File: src/rtl/axi4_rd_fifo_ctrl_pkg.sv
// Shared types and helpers for the AXI4 read-path FIFO issue controller.
// Also serves the optional AXI4_RD_FIFO_CTRL_PERF_EN counters (sat_inc32).
package axi4_rd_fifo_ctrl_pkg;

    localparam int DEFAULT_LEN_W = 8;

    typedef enum logic [0:0] {
        IDLE  = 1'b0,
        ISSUE = 1'b1
    } state_t;

    // Burst length in beats; one extra bit so arlen at full scale cannot wrap.
    function automatic logic [32:0] beats_of(input logic [31:0] len);
        return {1'b0, len} + 33'd1;
    endfunction

    function automatic logic [31:0] sat_inc32(input logic [31:0] value, input logic en);
        logic [31:0] result;
        if (en && (value != 32'hFFFF_FFFF)) begin
            result = value + 32'd1;
        end else begin
            result = value;
        end
        return result;
    endfunction

endpackage

File: src/rtl/axi4_rd_credit_cnt.sv
// R FIFO credit accounting: beats occupied, beats reserved by granted bursts,
// the resulting free space, and the sticky credit_err flag.
module axi4_rd_credit_cnt
    import axi4_rd_fifo_ctrl_pkg::*;
#(
    parameter int R_DEPTH = 512,
    parameter int CNT_W   = $clog2(R_DEPTH + 1)
) (
    input  logic             aclk,
    input  logic             areset,
    input  logic             grant,
    input  logic [CNT_W-1:0] grant_beats,
    input  logic             r_wr_en,
    input  logic             r_rd_en,
    output logic [CNT_W-1:0] r_free,
    output logic             credit_err
);

    localparam logic [CNT_W:0]   DEPTH_W = (CNT_W + 1)'(R_DEPTH);
    localparam logic [CNT_W-1:0] DEPTH_C = CNT_W'(R_DEPTH);

    logic [CNT_W-1:0] occupied_r;
    logic [CNT_W-1:0] reserved_r;
    logic             credit_err_r;
    logic [CNT_W:0]   res_sum_s;
    logic [CNT_W:0]   used_s;
    logic [CNT_W-1:0] occupied_nxt_s;
    logic [CNT_W-1:0] reserved_nxt_s;

    // Next-state credit arithmetic; grant and write land in the same cycle as a net change.
    always_comb begin
        res_sum_s = {1'b0, reserved_r} + (grant ? {1'b0, grant_beats} : {(CNT_W + 1){1'b0}});
        if (r_wr_en) begin
            if (res_sum_s == {(CNT_W + 1){1'b0}}) begin
                reserved_nxt_s = {CNT_W{1'b0}};
            end else begin
                reserved_nxt_s = CNT_W'(res_sum_s - {{CNT_W{1'b0}}, 1'b1});
            end
        end else begin
            reserved_nxt_s = CNT_W'(res_sum_s);
        end

        if (r_wr_en && !r_rd_en) begin
            if (occupied_r != DEPTH_C) begin
                occupied_nxt_s = occupied_r + {{(CNT_W - 1){1'b0}}, 1'b1};
            end else begin
                occupied_nxt_s = occupied_r;
            end
        end else if (r_rd_en && !r_wr_en) begin
            if (occupied_r != {CNT_W{1'b0}}) begin
                occupied_nxt_s = occupied_r - {{(CNT_W - 1){1'b0}}, 1'b1};
            end else begin
                occupied_nxt_s = occupied_r;
            end
        end else begin
            occupied_nxt_s = occupied_r;
        end
    end

    // Free space clamps at zero so spurious writes can never make it wrap.
    always_comb begin
        used_s = {1'b0, occupied_r} + {1'b0, reserved_r};
        if (used_s >= DEPTH_W) begin
            r_free = {CNT_W{1'b0}};
        end else begin
            r_free = CNT_W'(DEPTH_W - used_s);
        end
    end

    // Credit counters and sticky error flag.
    always_ff @(posedge aclk or posedge areset) begin
        if (areset) begin
            occupied_r   <= {CNT_W{1'b0}};
            reserved_r   <= {CNT_W{1'b0}};
            credit_err_r <= 1'b0;
        end else begin
            occupied_r   <= occupied_nxt_s;
            reserved_r   <= reserved_nxt_s;
            credit_err_r <= credit_err_r | (r_wr_en && (reserved_r == {CNT_W{1'b0}}));
        end
    end

    assign credit_err = credit_err_r;

endmodule

File: src/rtl/axi4_rd_fifo_ctrl.sv
// AXI4 read issue controller: releases AR bursts only with R FIFO room reserved.
// Optional stall/burst counters are enabled by AXI4_RD_FIFO_CTRL_PERF_EN.
module axi4_rd_fifo_ctrl
    import axi4_rd_fifo_ctrl_pkg::*;
#(
    parameter int R_DEPTH         = 512,
    parameter int MAX_OUTSTANDING = 8,
    parameter int LEN_W           = DEFAULT_LEN_W,
    parameter int CNT_W           = $clog2(R_DEPTH + 1),
    parameter int OST_W           = $clog2(MAX_OUTSTANDING + 1)
) (
    input  logic             aclk,
    input  logic             areset,
    input  logic             ar_rd_empty,
    input  logic [LEN_W-1:0] ar_len,
    output logic             ar_rd_en,
    output logic             m_arvalid,
    input  logic             m_arready,
    input  logic             r_wr_en,
    input  logic             r_last,
    input  logic             r_rd_en,
    output logic [CNT_W-1:0] r_free,
    output logic [OST_W-1:0] outstanding,
    output logic             len_err,
    output logic             credit_err
`ifdef AXI4_RD_FIFO_CTRL_PERF_EN
    ,
    output logic [31:0]      stall_credit_cnt,
    output logic [31:0]      stall_ost_cnt,
    output logic [31:0]      burst_cnt
`endif
);

    localparam int BEATS_W = ((LEN_W > CNT_W) ? LEN_W : CNT_W) + 1;

    state_t             state_r;
    logic               m_arvalid_r;
    logic               len_err_r;
    logic [OST_W-1:0]   outstanding_r;
    logic [OST_W-1:0]   ost_nxt_s;
    logic [BEATS_W-1:0] beats_s;
    logic               head_s;
    logic               fit_s;
    logic               ost_ok_s;
    logic               too_long_s;
    logic               grant_s;
    logic               ost_dec_s;

    assign beats_s    = BEATS_W'(beats_of(32'(ar_len)));
    assign head_s     = (state_r == IDLE) && !ar_rd_empty && !len_err_r;
    assign fit_s      = beats_s <= BEATS_W'(r_free);
    assign ost_ok_s   = outstanding_r < OST_W'(MAX_OUTSTANDING);
    assign too_long_s = (state_r == IDLE) && !ar_rd_empty && (beats_s > BEATS_W'(R_DEPTH));
    assign grant_s    = head_s && fit_s && ost_ok_s && !too_long_s;
    assign ost_dec_s  = r_wr_en && r_last;

    assign ar_rd_en    = m_arvalid_r && m_arready;
    assign m_arvalid   = m_arvalid_r;
    assign outstanding = outstanding_r;
    assign len_err     = len_err_r;

    // Outstanding-burst count: grant and completion in one cycle cancel out.
    always_comb begin
        if (grant_s && !ost_dec_s) begin
            ost_nxt_s = outstanding_r + {{(OST_W - 1){1'b0}}, 1'b1};
        end else if (!grant_s && ost_dec_s && (outstanding_r != {OST_W{1'b0}})) begin
            ost_nxt_s = outstanding_r - {{(OST_W - 1){1'b0}}, 1'b1};
        end else begin
            ost_nxt_s = outstanding_r;
        end
    end

    // Issue FSM with registered AR valid; an oversized head locks it in IDLE.
    always_ff @(posedge aclk or posedge areset) begin
        if (areset) begin
            state_r       <= IDLE;
            m_arvalid_r   <= 1'b0;
            len_err_r     <= 1'b0;
            outstanding_r <= {OST_W{1'b0}};
        end else begin
            outstanding_r <= ost_nxt_s;
            len_err_r     <= len_err_r | too_long_s;
            case (state_r)
                IDLE: begin
                    if (grant_s) begin
                        state_r     <= ISSUE;
                        m_arvalid_r <= 1'b1;
                    end else begin
                        state_r     <= IDLE;
                        m_arvalid_r <= 1'b0;
                    end
                end
                ISSUE: begin
                    if (m_arready) begin
                        state_r     <= IDLE;
                        m_arvalid_r <= 1'b0;
                    end else begin
                        state_r     <= ISSUE;
                        m_arvalid_r <= 1'b1;
                    end
                end
                default: begin
                    state_r     <= IDLE;
                    m_arvalid_r <= 1'b0;
                end
            endcase
        end
    end

    axi4_rd_credit_cnt #(
        .R_DEPTH (R_DEPTH),
        .CNT_W   (CNT_W)
    ) u_credit (
        .aclk        (aclk),
        .areset      (areset),
        .grant       (grant_s),
        .grant_beats (CNT_W'(beats_s)),
        .r_wr_en     (r_wr_en),
        .r_rd_en     (r_rd_en),
        .r_free      (r_free),
        .credit_err  (credit_err)
    );

`ifdef AXI4_RD_FIFO_CTRL_PERF_EN
    logic stall_credit_s;
    logic stall_ost_s;

    assign stall_credit_s = head_s && !too_long_s && !fit_s && ost_ok_s;
    assign stall_ost_s    = head_s && !too_long_s && fit_s && !ost_ok_s;

    // Saturating performance counters.
    always_ff @(posedge aclk or posedge areset) begin
        if (areset) begin
            stall_credit_cnt <= 32'd0;
            stall_ost_cnt    <= 32'd0;
            burst_cnt        <= 32'd0;
        end else begin
            stall_credit_cnt <= sat_inc32(stall_credit_cnt, stall_credit_s);
            stall_ost_cnt    <= sat_inc32(stall_ost_cnt, stall_ost_s);
            burst_cnt        <= sat_inc32(burst_cnt, ar_rd_en);
        end
    end
`endif

endmodule
File: config.mk
export PLATFORM = ihp-sg13g2
export DESIGN_NAME = axi4_rd_fifo_ctrl
export DESIGN_NICKNAME = d
export VERILOG_FILES = /design/src/rtl/axi4_rd_fifo_ctrl_pkg.sv /design/src/rtl/axi4_rd_credit_cnt.sv /design/src/rtl/axi4_rd_fifo_ctrl.sv
export SDC_FILE = /design/constraint.sdc
export NUM_CORES = 1
export LEC_CHECK = 0
export ABC_AREA = 1
export BUFFER_PORTS_ARGS = -buffer_cell sg13g2_buf_2
export CAP_MARGIN = 10
export CORE_ASPECT_RATIO = 0.6
export CORE_MARGIN = 20
export CORE_UTILIZATION = 62
export CTS_BUF_LIST = sg13g2_buf_8
export CTS_CLUSTER_SIZE = 4
export DETAILED_ROUTE_END_ITERATION = 16
export PLACE_DENSITY = 0.89
export SLEW_MARGIN = 20
export SYNTH_ARGS = -nofsm -noshare
export SYNTH_HDL_FRONTEND = slang
export SYNTH_SLANG_ARGS = --single-unit
File: constraint.sdc
create_clock -name aclk -period 4.25 [get_ports aclk]
set_input_delay 0.6375 -clock aclk [delete_from_list [all_inputs] [get_ports aclk]]
set_output_delay 0.6375 -clock aclk [all_outputs]
set_load 0.1 [all_outputs]
==> results of run 1 <==
## final timing paths
path                                                       to  slack, ps  depth (start not counted)
setup reg to reg             u_credit.reserved_r[7]$_DFF_PP0_        450                         36
hold / removal                  u_credit.credit_err$_DFF_PP0_        290                          1
max in group asynchronous  u_credit.occupied_r[9]$_DFFE_PP0P_       2890                          4
min in group asynchronous       u_credit.credit_err$_DFF_PP0_        830                          2
setup / recovery             u_credit.reserved_r[7]$_DFF_PP0_        450                         36
hold reg to reg                 u_credit.credit_err$_DFF_PP0_        290                          1
## layer usage
metal,vias to the layer above,GRT usage (%),wire length [um]
Metal1,1403,-,-
Metal5,-,0,0
Metal4,0,0,291
Metal3,70,14.1,4850
Metal2,1169,17.3,4660
## sequential cells by signal, summed over array words and instances, names as in the netlist
register	flops
u_credit.credit_err	1
u_credit.occupied_r	10
u_credit.reserved_r	10
outstanding	4
m_arvalid	1
## cells by family (layout without fill, tap and decap cells)
group | after synthesis | after routing
DFF | 26 | 26
buffers and inverters | 67 | 99
and+or+nand+nor | 232 | 232
xor gates and xnor gates | 56 | 56
AOI/OAI and AO/OA | 46 | 46
other | 1 | 1
## per-stage QoR
step           power (uW)  setup WS [ps]
6_report             1720            453
4_1_cts              1710            489
2_1_floorplan        1400            943
5_1_grt              1830           42.3
3_3_place_gp         1520            663
3_5_place_dp         1560            376
## worst register-to-register path, delay by kind of cell, from the launching register on
kind / cells / stage delay [ps]
xor+xnor: 2 / 270
buf+inv: 4 / 390
flops: 1 / 220
compound gates: 2 / 230
simple gates: 28 / 2570
## power by group
group / internal [uW] / total, uW / switching [uW]
clock network: 88.3 / 149 / 60.4
registers: 486 / 586 / 100
logic: 407 / 987 / 580
## cell usage after synthesis (all sizes together)
cell	instances	share of area [%]
and2	1	0.18
o21ai	18	3.2
nor3	8	1.6
nand3	25	4.5
or2	2	0.36
buf	13	3.2
nand3b	1	0.25
nand2	87	14
xnor2	32	9.2
nor2	56	8.6
nor2b	26	5.7
xor2	24	6.9
inv	54	5.9
nor4	2	0.43
a21oi	26	5.0
nand4	6	1.3
tielo	1	0.14
dfrbpq	26	25
nand2b	18	3.6
a22oi	2	0.43
## layout make-up
class                           instances  area [sq um]
Clock inverter                          2          10.9
Multi-Input combinational cell        334          3300
Tie cell                                1          7.26
Timing Repair Buffer                   38           332
Clock buffer                            5           118
Fill cell                             388          2130
Sequential cell                        26          1270
Inverter                               54           296
==> impl_summary.md, run 1 <==
Status
The run finished with clean final reports.

Die
The die covers approximately 17000 sq um. The width of the die is ~160 um. Across the placement rows, the number of tap cells is 0. The effective utilization at floorplan is about two thirds. In this run the standard cell core region covers about 7500 sq um. The vertical die dimension is about 110 um. The standard-cell row count is 17. 33 I/O pins were placed.

Clock network
At the later pin of the worst-skew pair, clock insertion delay measures about 140 ps. In this run the number of H-tree levels came out at 2. The number of buffers inserted during clock tree synthesis is 5. The clock tree from TritonCTS is built. The number of buffers added for setup after CTS is 0. The maximum clock insertion buffer count is 2. The clock tree root buffer cell is sg13g2_buf_8.

The register clock-pin slew on the reported worst setup and hold paths is approximately 30 ps. The number of gates resized after CTS was 0. CTS saw 26 sinks. The cts-stage hold buffer count is 0.

Logic synthesis
After technology mapping, the gate count stands at 428. Summing the areas of all compound-gate instances in the mapped netlist gives under 10% of the synthesized area. In this run the cell area of the synthesized design comes to between 5000 and 6000 sq um.

The netlist uses 28 different library cells. After synthesis, the largest family of logic cells by area is simple AND/OR/NAND/NOR gates. The number of storage elements in the synthesis netlist is 26.

The count of yosys warnings during synthesis is 1. The fraction of the yosys area taken by sequential cells is 25.3%. The xor/xnor share of the synthesized area is approximately 16%.

The synthesized-area fraction occupied by and/or/nand/nor cells is about two fifths. The post-synth net total is ~440. Measured against the total synthesized area, the mux share comes to 0%.

The average cell area after synthesis is ~12 sq um.

Layout
The finished cells cover approximately 5300 sq um. The library cells used most frequently in the layout, excluding fill and tap cells, are sg13g2_nand2_1 (64), sg13g2_inv_1 (55), sg13g2_nor2_1 (48). For this run, the number of standard cells in the final layout without fillers is 460. The post-layout net count is around 480. The commonest non-fill, non-tap cell in the layout is sg13g2_nand2_1. The antenna diode instance count is 0. From synthesis to final layout, the design area changed by 5.98%. The final cell utilization of the core is a little under three quarters. The layout cell share with drive strength beyond 1 is roughly 19%.

Route
The detailed-route via count is 2642. After detailed routing, the average wire length per cell comes to ~21 um. For this run, design rule violations remaining after detail routing come to 0. The iteration count of the initial detailed-routing pass is 4.

Using the TritonRoute via totals, the vias-per-cell ratio works out to approximately 5.7. After detailed routing, the total wire length is slightly below 10000 um. The detail route stage leaves a number of antenna-violating nets equal to 0. The number of design-rule violations left by the first detailed-router iteration is approximately 140.

Place
Once placement finished, the instance area stood at around 5200 sq um. The congestion estimate from routability-driven global placement came to around 0.52. After detailed placement, the design holds a cell count of between 400 and 500. The count of buffers added on input and output ports is 31. The HPWL after detailed placement is 8440 um.

Worst setup path
The critical path launch point is u_credit.occupied_r[1]$_DFFE_PP0P_. The cell family contributing the most delay on the critical path is simple AND/OR/NAND/NOR gates. On the critical path, the stage with the largest delay is an instance of sg13g2_dfrbpq_1.

The count of buffer and inverter cells on the critical path is 4. Of all nets on the critical path, the largest fanout is 8. Data on the critical path is required at its endpoint by roughly 4300 ps. The element type at the critical path end is a flop. At the worst endpoint, the arrival time is ~3800 ps. The type of the worst setup path is flop to flop.

The launching element type of the critical path is a flop. The most numerous cell type found on the critical path is sg13g2_nand2_2. The maximum single-stage delay on the critical path is ~220 ps. The reg-to-reg startpoint is u_credit.occupied_r[1]$_DFFE_PP0P_.

Power and ir drop
The total power divided by cell area is around 320 nW/um^2. Summed over all cells, the static leakage comes to 0.160 uW. The worst-case IR drop observed on VDD is approximately 4.1 mV.

Flow run
The number of maximum-capacitance violations is 0.

Timing
The final count of pins violating max slew is 0. The final worst hold slack is 290 ps. The max-fanout violation count came to 0. The final setup violation count is 0. The period utilization is 89.3%. Headroom to the max-slew limit came out at slightly below 90%. The pin slew with the least headroom to its limit is between 200 and 300 ps.

The sum of negative setup slack is 0 ps. Clock skew on the completed layout was measured at 4.00 ps. The number of hold violations in the final report is 0. Setup repair after global routing left no endpoint under its margin.

Derived from the worst setup path, the maximum achievable clock frequency is between 0.2 and 0.3 GHz. The time the worst path needs with I/O delays and setup is ~3800 ps.

Worst hold path
The worst hold path belongs to the class flop to flop. The worst hold path begins at u_credit.credit_err$_DFF_PP0_.

Global routing
The number of antenna violations at the first check in global routing is 0. The first global-routing pass estimated between 15000 and 20000 um of wire. The global-route total usage across every layer is ~7.8%. The maximum number of pins on one net before global-route repair is 9. The via count of the first global-routing pass is roughly 2700.

Summed over all layers, the global routing overflow is 0.
(Power assumes the default switching activity.)
==> run 2: changes to the inputs <==
==> constraint.sdc (replaced) <==
create_clock -name aclk -period 4.3 [get_ports aclk]
set_input_delay 0.645 -clock aclk [delete_from_list [all_inputs] [get_ports aclk]]
set_output_delay 0.645 -clock aclk [all_outputs]
set_load 0.1 [all_outputs]
==> run 2 against run 1 <==
  * Combinational power decreased by 1%
  * Non-clock buffer count stayed put
  * Register-to-register slack better by 20 ps
  * Largest power group unchanged
  * Die area did not move
  * Worst setup slack better by 17 ps
  * Final area unchanged
  * Largest cell class unchanged
  * Total power shrank 1.2%
  * Maximum frequency decreased by 0.87%
  * Sequential share of layout area did not move
  * Final cell count is the same
  * Hold slack better by 4.5 ps
==> impl_summary.md, run 2 (synthesized netlist as in run 1, its figures left out) <==
Status
The run finished with clean final reports.

Clock network
The register clock-pin slew on the reported worst setup and hold paths is 30 ps (about the same). The number of levels the H-tree was split into is 2 (unchanged). The total of cells resized after clock tree synthesis is 0 (unchanged). The number of buffers added for setup after CTS is 0 (unchanged). The maximum clock insertion buffer count was 2 (unchanged). The root buffer cell chosen for the clock tree is sg13g2_buf_8.

The cts-stage hold buffer count is 0 (unchanged). The number of buffers inserted during clock tree synthesis came to 5 (unchanged). TritonCTS built the clock tree.

The later-pin clock latency in the skew report is 140 ps (about the same). The clock net sink count came to 26 (unchanged).

Timing
The pin slew with the least headroom to its limit was 277 ps (+2.26 ps). The final count of pins violating max slew was 0 (unchanged). The relative slew slack was 88.9% (-0.090 points). The final clock skew was 4.05 ps (+0.0492 ps). The period utilization came to 89.1% (-0.26 points). The timing-limited maximum frequency is 0.261 GHz (-0.87%). The time the worst path needs with I/O delays and setup is 3830 ps (+33.4 ps). Setup repair after global routing left no endpoint under its margin.

The sum of negative setup slack was 0 ps (unchanged). The number of hold violations in the final report is 0 (unchanged). The max-fanout violation count was 0 (unchanged).

The final setup violation count was 0 (unchanged).

Layout
The layout cell share with drive strength beyond 1 is 19.3% (unchanged). The growth of design area from synthesis to finish is 5.98% (unchanged). Leaving out fill and tap cells, the most frequent cell in the layout is sg13g2_nand2_1.

The antenna diode instance count was 0 (unchanged). The footprint of the flip-flops and latches is 1270 sq um (unchanged). The post-layout net count is 475 (unchanged). The number of cells in the finished layout apart from fillers is 460 (unchanged). In the layout the commonest cells are sg13g2_nand2_1 (64), sg13g2_inv_1 (55), sg13g2_nor2_1 (48). The area of the multi-input gates is 3300 sq um (unchanged).

The number of filler instances in the final layout came to 393 (+1.3%).

Route
The number of design-rule violations left by the first detailed-router iteration came to 121 (-10%). The wire length per cell after detailed routing is 21.3 um (about the same). The remaining design rule violation count is 0 (unchanged). The overall routed net length was 9800 um (about the same). The iteration count of the initial detailed-routing pass is 4 (unchanged). The detailed-route via count came to 2648 (+0.23%). The post-detailed-route via-to-cell ratio is 5.76 (+0.23%).

The number of nets with antenna violations after routing came to 0 (unchanged).

Power and ir drop
The static leakage power came to 0.157 uW (-1.5%). The total power draw is 1700 uW (-1.2%). The highest ir drop seen on vdd is 4.14 mV (+0.24%). The total power divided by cell area is 319 nW/um^2 (-1.2%).

Die
The effective utilization at floorplan is 67.5% (unchanged). The number of primary I/O pins is 33 (unchanged). The standard-cell row count was 17 (unchanged). The width of the die is 156 um (unchanged).

The number of tap instances is 0 (unchanged). The core area was 7460 sq um (unchanged). The vertical die dimension is 110 um (unchanged). The overall die area is 17200 sq um (unchanged).

Place
The HPWL after detailed placement is 8450 um (+0.18%). The last weighted congestion value of the routability-driven placer is 0.519 (unchanged). The number of I/O port buffers is 31 (unchanged). The placed instance count came to 453 (unchanged).

Worst setup path
The reg-to-reg startpoint is u_credit.occupied_r[1]$_DFFE_PP0P_. The biggest fanout along the worst timing path was 8 (unchanged). The maximum single-stage delay on the critical path came to 220 ps (about the same). The cell count of the worst reg-to-reg path was 36 (unchanged). In this design, the critical path's most frequently occurring cell is sg13g2_nand2_2. The data arrival time at the worst-slack endpoint was 3850 ps (+30 ps). In this run the critical register-to-register path is captured at u_credit.reserved_r[7]$_DFF_PP0_. The minimum setup slack among reg-to-reg paths is 470 ps (+20 ps). Tracing the worst setup path back leads to its startpoint at u_credit.occupied_r[1]$_DFFE_PP0P_.

The launching element type of the critical path is a flop. The destination of the critical timing path is u_credit.reserved_r[7]$_DFF_PP0_. For this design, the slowest cell found on the critical path is sg13g2_dfrbpq_1. The required time of the critical path is 4320 ps (+50 ps). The element type at the critical path end is a flop. The critical path is of the flop to flop type.

Global routing
The number of antenna violations at the first check in global routing is 0 (unchanged). The global-route total usage across every layer came to 7.81% (+0.017 points). The remaining global-route overflow is 0 (unchanged). The maximum number of pins on one net before global-route repair is 9 (unchanged).

The first-pass GRT wire length is 15800 um (+1.1%). The via count of the first global-routing pass is 2688 (+0.56%).

Worst hold path
In this run the worst hold path is classified as flop to flop.

Flow run
The number of maximum-capacitance violations is 0 (unchanged).
[run 2: cell counts in the layout (fill, tap and decap cells not counted)]
Identical to the previous run, type by type.
[run 2: routing by layer]
metal / vias up / GRT usage [%] / routed length (um)
Metal5: - / 0 / 2
Metal4: 2 / 0.0264 / 204
Metal3: 63 / 14.5 / 4860
Metal2: 1177 / 16.9 / 4740
Metal1: 1406 / - / -
[run 2: critical path, delay by kind of cell, from the launching register on]
kind	cells	cell delay, ps
buffers and inverters	4	410
DFF	1	220
and+or+nand+nor	28	2590
xor gates and xnor gates	2	290
AOI/OAI and AO/OA	2	210
[run 2: cell type report]
cell class	count	area share [%]
multi-input combinational	334	61.8
sequential	26	23.9
tie	1	0.136
timing repair buffer	38	6.22
clock buffer	5	2.21
clock inverter	2	0.204
inverter	54	5.54
[run 2: worst min path at each step]
| stage | start | endpoint | slack, ps | cells after the start |
|---|---|---|---|---|
| after floorplan | u_credit.occupied_r[9]$_DFFE_PP0P_ | u_credit.occupied_r[9]$_DFFE_PP0P_ | 300 | 2 |
| after global placement | u_credit.credit_err$_DFF_PP0_ | u_credit.credit_err$_DFF_PP0_ | 280 | 1 |
| after detailed placement | u_credit.credit_err$_DFF_PP0_ | u_credit.credit_err$_DFF_PP0_ | 290 | 1 |
| after CTS | u_credit.credit_err$_DFF_PP0_ | u_credit.credit_err$_DFF_PP0_ | 300 | 1 |
| after global routing | u_credit.credit_err$_DFF_PP0_ | u_credit.credit_err$_DFF_PP0_ | 320 | 1 |
| final | u_credit.credit_err$_DFF_PP0_ | u_credit.credit_err$_DFF_PP0_ | 290 | 1 |
[run 2: power by group]
group | switching, uW | total, uW | internal, uW
logic | 571 | 974 | 402
registers | 101 | 581 | 480
clock network | 59.4 | 147 | 87.3
[run 2: through the flow]
step / instance area, sq um / util, % / setup WS, ps / hold WS, ps
global route: 5340 / 71.5 / 106 / 323
floorplan: 5040 / - / 993 / 301
global placement: 5210 / 69.8 / 706 / 277
detailed placement: 5210 / 69.8 / 419 / 287
CTS: 5340 / 71.5 / 539 / 296
finish: 5340 / 71.5 / 470 / 294
==> run 3: changes to the inputs <==
--- a/config.mk
+++ b/config.mk
@@ -5,12 +5,11 @@
 export SDC_FILE = /design/constraint.sdc
 export NUM_CORES = 1
 export LEC_CHECK = 0
-export ABC_AREA = 1
 export BUFFER_PORTS_ARGS = -buffer_cell sg13g2_buf_2
 export CAP_MARGIN = 10
 export CORE_ASPECT_RATIO = 0.6
 export CORE_MARGIN = 20
-export CORE_UTILIZATION = 62
+export CORE_UTILIZATION = 64
 export CTS_BUF_LIST = sg13g2_buf_8
 export CTS_CLUSTER_SIZE = 4
 export DETAILED_ROUTE_END_ITERATION = 16
==> run 3 against run 2 <==
  * Maximum frequency decreased by 4.6%
  * Wire length increased by 69%
  * Final cell count increased by 37%
  * Utilization decreased by 0.30 points
  * Final area increased by 36%
  * Largest cell class unchanged
==> impl_summary.md, run 3 <==
Logic synthesis
The combinational family with the most area after synthesis is simple AND/OR/NAND/NOR gates. The count of yosys warnings during synthesis is 1 (unchanged). After synthesis, the most frequently instantiated cells are sg13g2_nor2_1 (61), sg13g2_nand2_1 (50), sg13g2_a21oi_1 (47).

The most common flop cell mapped by yosys is sg13g2_dfrbpq_1. The gate count after technology mapping was 602 (+41%). In the post-synthesis netlist, the biggest area contributors are sg13g2_dfrbpq_1 (18%), sg13g2_xnor2_1 (7.1%), sg13g2_nor2_1 (6.3%), sg13g2_a21oi_1 (6.1%), sg13g2_nand2_1 (5.2%). The biggest area contributor in the post-synthesis netlist is sg13g2_dfrbpq_1. The post-synth net total was 617 (+39%). sg13g2_nor2_1 is the most common cell in the netlist. The post-synthesis instance area is 6980 sq um (+39%).

The average cell area after synthesis is 11.6 sq um (-1.5%). The xor/xnor share of the synthesized area is 11.4% (-4.7 points). The multiplexer fraction of the synthesized cell area came to 1.82% (+1.8 points). The share of the synthesized area in the top cell type was 18.2% (-7.0 points).

The fraction of the mapped netlist area in compound gates is 20.0% (+11 points). The fraction of the yosys area taken by sequential cells is 18.2% (-7.0 points). The post-synthesis cell type count is 35 (+25%). The number of storage elements in the synthesis netlist is 26 (unchanged). The synthesized-area fraction occupied by and/or/nand/nor cells came to 39.6% (-1.1 points).

Die
The number of primary I/O pins is 33 (unchanged). The standard-cell row count is 20 (+3). The width of the die is 175 um (+12%).

The core area came to 10200 sq um (+36%). The number of tap instances came to 0 (unchanged). The vertical die dimension came to 121 um (+10%).

The effective utilization at floorplan is 68.7% (+1.2 points). The overall die area came to 21100 sq um (+23%).

Route
The remaining design rule violation count is 0 (unchanged). The overall routed net length is 16600 um (+69%). The post-detailed-route via-to-cell ratio is 7.11 (+24%). The wire length on Metal4 was 1120 um (+450%).

The number of nets with antenna violations after routing was 0 (unchanged). The number of design-rule violations left by the first detailed-router iteration is 403 (+230%). In this run the top signal layer used is Metal5.

The detailed-route via count was 4474 (+69%). The wire length the detailed router placed on Metal2 came to 7490 um (+58%). The wire length per cell after detailed routing is 26.4 um (+24%).

The Metal3 layer wire length in the routed design is 7950 um (+64%). The iteration count of the initial detailed-routing pass was 5 (+1).

Worst setup path
The data arrival time at the worst-slack endpoint is 4050 ps (+200 ps). The worst setup path is captured at a flop. The biggest fanout along the worst timing path is 8 (unchanged).

Tracing the worst setup path back leads to its startpoint at u_credit.reserved_r[1]$_DFF_PP0_. The required time of the critical path is 4340 ps (+20 ps). The reg-to-reg startpoint is u_credit.reserved_r[1]$_DFF_PP0_. By startpoint and endpoint, the worst setup path is classified as flop to flop. The launching element type of the critical path is a flop.

Clock network
The register clock-pin slew on the reported worst setup and hold paths is 30 ps (about the same). Clock tree synthesis selected as its root buffer the cell sg13g2_buf_8. The number of buffers added for setup after CTS came to 0 (unchanged). The total of cells resized after clock tree synthesis was 0 (unchanged). The cts-stage hold buffer count is 0 (unchanged). The number of levels the H-tree was split into is 2 (unchanged). The number of buffers inserted during clock tree synthesis is 5 (unchanged). The later-pin clock latency in the skew report is 150 ps (about the same).

The maximum clock insertion buffer count is 2 (unchanged). The clock net sink count is 26 (unchanged). TritonCTS built the clock tree.

Timing
The max-fanout violation count is 0 (unchanged). The timing-limited maximum frequency is 0.249 GHz (-4.6%). The final count of pins violating max slew was 0 (unchanged).

Setup repair after global routing left no endpoint under its margin. The relative slew slack came to 81.7% (-7.2 points). The pin slew with the least headroom to its limit is 459 ps (+182 ps). The time the worst path needs with I/O delays and setup is 4020 ps (+186 ps). The final setup violation count is 0 (unchanged). The period utilization is 93.4% (+4.3 points). The number of hold violations in the final report was 0 (unchanged). The sum of negative setup slack is 0 ps (unchanged). The final clock skew is 2.93 ps (-1.13 ps).

Place
The last weighted congestion value of the routability-driven placer was 0.532 (+2.5%). The instance area at placement is 7050 sq um (+35%). The placed instance count came to 616 (+36%). The HPWL after detailed placement is 13300 um (+57%).

The number of I/O port buffers is 31 (unchanged).

Layout
The antenna diode instance count is 0 (unchanged). The final cell utilization of the core came to 71.2% (-0.30 points). Leaving out fill and tap cells, the most frequent cell in the layout is sg13g2_nor2_1. The number of cells in the finished layout apart from fillers is 629 (+37%).

The final standard cell area without fillers is 7240 sq um (+36%). In the layout the commonest cells are sg13g2_nor2_1 (61), sg13g2_nand2_1 (50), sg13g2_a21oi_1 (47). The layout cell share with drive strength beyond 1 came to 7.47% (-12 points). The growth of design area from synthesis to finish is 3.67%. The number of filler instances in the final layout is 514 (+31%). The post-layout net count is 644 (+36%).

Global routing
The maximum number of pins on one net before global-route repair is 9 (unchanged). The first-pass GRT wire length came to 26100 um (+66%). The global-route total usage across every layer is 10.5% (+2.6 points). The number of antenna violations at the first check in global routing is 0 (unchanged). The via count of the first global-routing pass came to 4193 (+56%). The remaining global-route overflow came to 0 (unchanged).

Flow run
The number of maximum-capacitance violations is 0 (unchanged).

Worst hold path
The path class of the tightest hold or removal check is flop to flop. The worst hold path begins at u_credit.credit_err$_DFF_PP0_.

Power and ir drop
The static leakage power is 0.220 uW (+40%). The total power divided by cell area came to 365 nW/um^2 (+15%). The highest ir drop seen on vdd came to 8.61 mV (+110%).

Status
The run finished with clean final reports.
run 3: kinds of logic (layout without fill, tap and decap cells):
group,after synthesis,in the layout
simple gates,303,303
other cells,1,1
compound gates,131,131
xor+xnor,55,55
buf+inv,79,106
flops,26,26
mux,7,7
run 3: metrics by stage:
stage	hold WS [ps]	setup WS [ps]	power (uW)
6_report	304	284	2640
5_1_grt	323	19.4	2810
4_1_cts	304	110	2580
3_5_place_dp	286	144	2410
3_3_place_gp	280	371	2340
2_1_floorplan	346	630	2090
run 3: path summary, 6_finish.rpt:
| path | to | cells past startpoint | slack (ps) |
|---|---|---|---|
| max in group asynchronous | u_credit.reserved_r[3]$_DFF_PP0_ | 4 | 2960 |
| min in group asynchronous | u_credit.occupied_r[8]$_DFFE_PP0P_ | 2 | 830 |
| setup / recovery | u_credit.reserved_r[4]$_DFF_PP0_ | 22 | 280 |
| hold / removal | u_credit.credit_err$_DFF_PP0_ | 1 | 300 |
| hold reg to reg | u_credit.credit_err$_DFF_PP0_ | 1 | 300 |
| setup reg to reg | u_credit.reserved_r[4]$_DFF_PP0_ | 22 | 280 |
run 3: where the power goes:
group          total, uW  internal (uW)  switching, uW
Combinational       1890            678           1210
Clock                152           87.4           64.1
Sequential           605            482            122
Total               2640           1250           1390
run 3: metal layers:
layer | vias to the layer above | track usage, %
Metal5 | - | 0
Metal4 | 6 | 0.334
Metal3 | 248 | 17.6
Metal2 | 2039 | 24.9
Metal1 | 2181 | -
run 3: final cells by class:
cell class              instances  area [sq um]  share of cell area (%)
clock buffers                   5           118                    1.63
clock inverters                 2          10.9                   0.150
inverters                      24           131                    1.81
multi-input cells             496          5080                    70.3
flip-flops and latches         26          1270                    17.6
tie cells                       1          7.26                   0.100
repair buffers                 75           611                    8.45
run 3: worst max-delay path: stages, from the launching register on:
cell and delay [ps]:
sg13g2_dfrbpq_1 250, sg13g2_a21o_1 150, sg13g2_a221oi_1 200, sg13g2_buf_1 190, sg13g2_nor2b_1 70, sg13g2_a221oi_1 340
sg13g2_o21ai_1 110, sg13g2_buf_2 120, sg13g2_buf_1 140, sg13g2_a21oi_1 150, sg13g2_xnor2_1 180, sg13g2_nor4_1 220
sg13g2_a221oi_1 120, sg13g2_a21o_1 190, sg13g2_a21oi_2 150, sg13g2_buf_1 170, sg13g2_mux2_1 230, sg13g2_a221oi_1 290
sg13g2_buf_1 260, sg13g2_nand4_1 160, sg13g2_buf_4 120, sg13g2_nand3_1 50, sg13g2_nor2_1 40
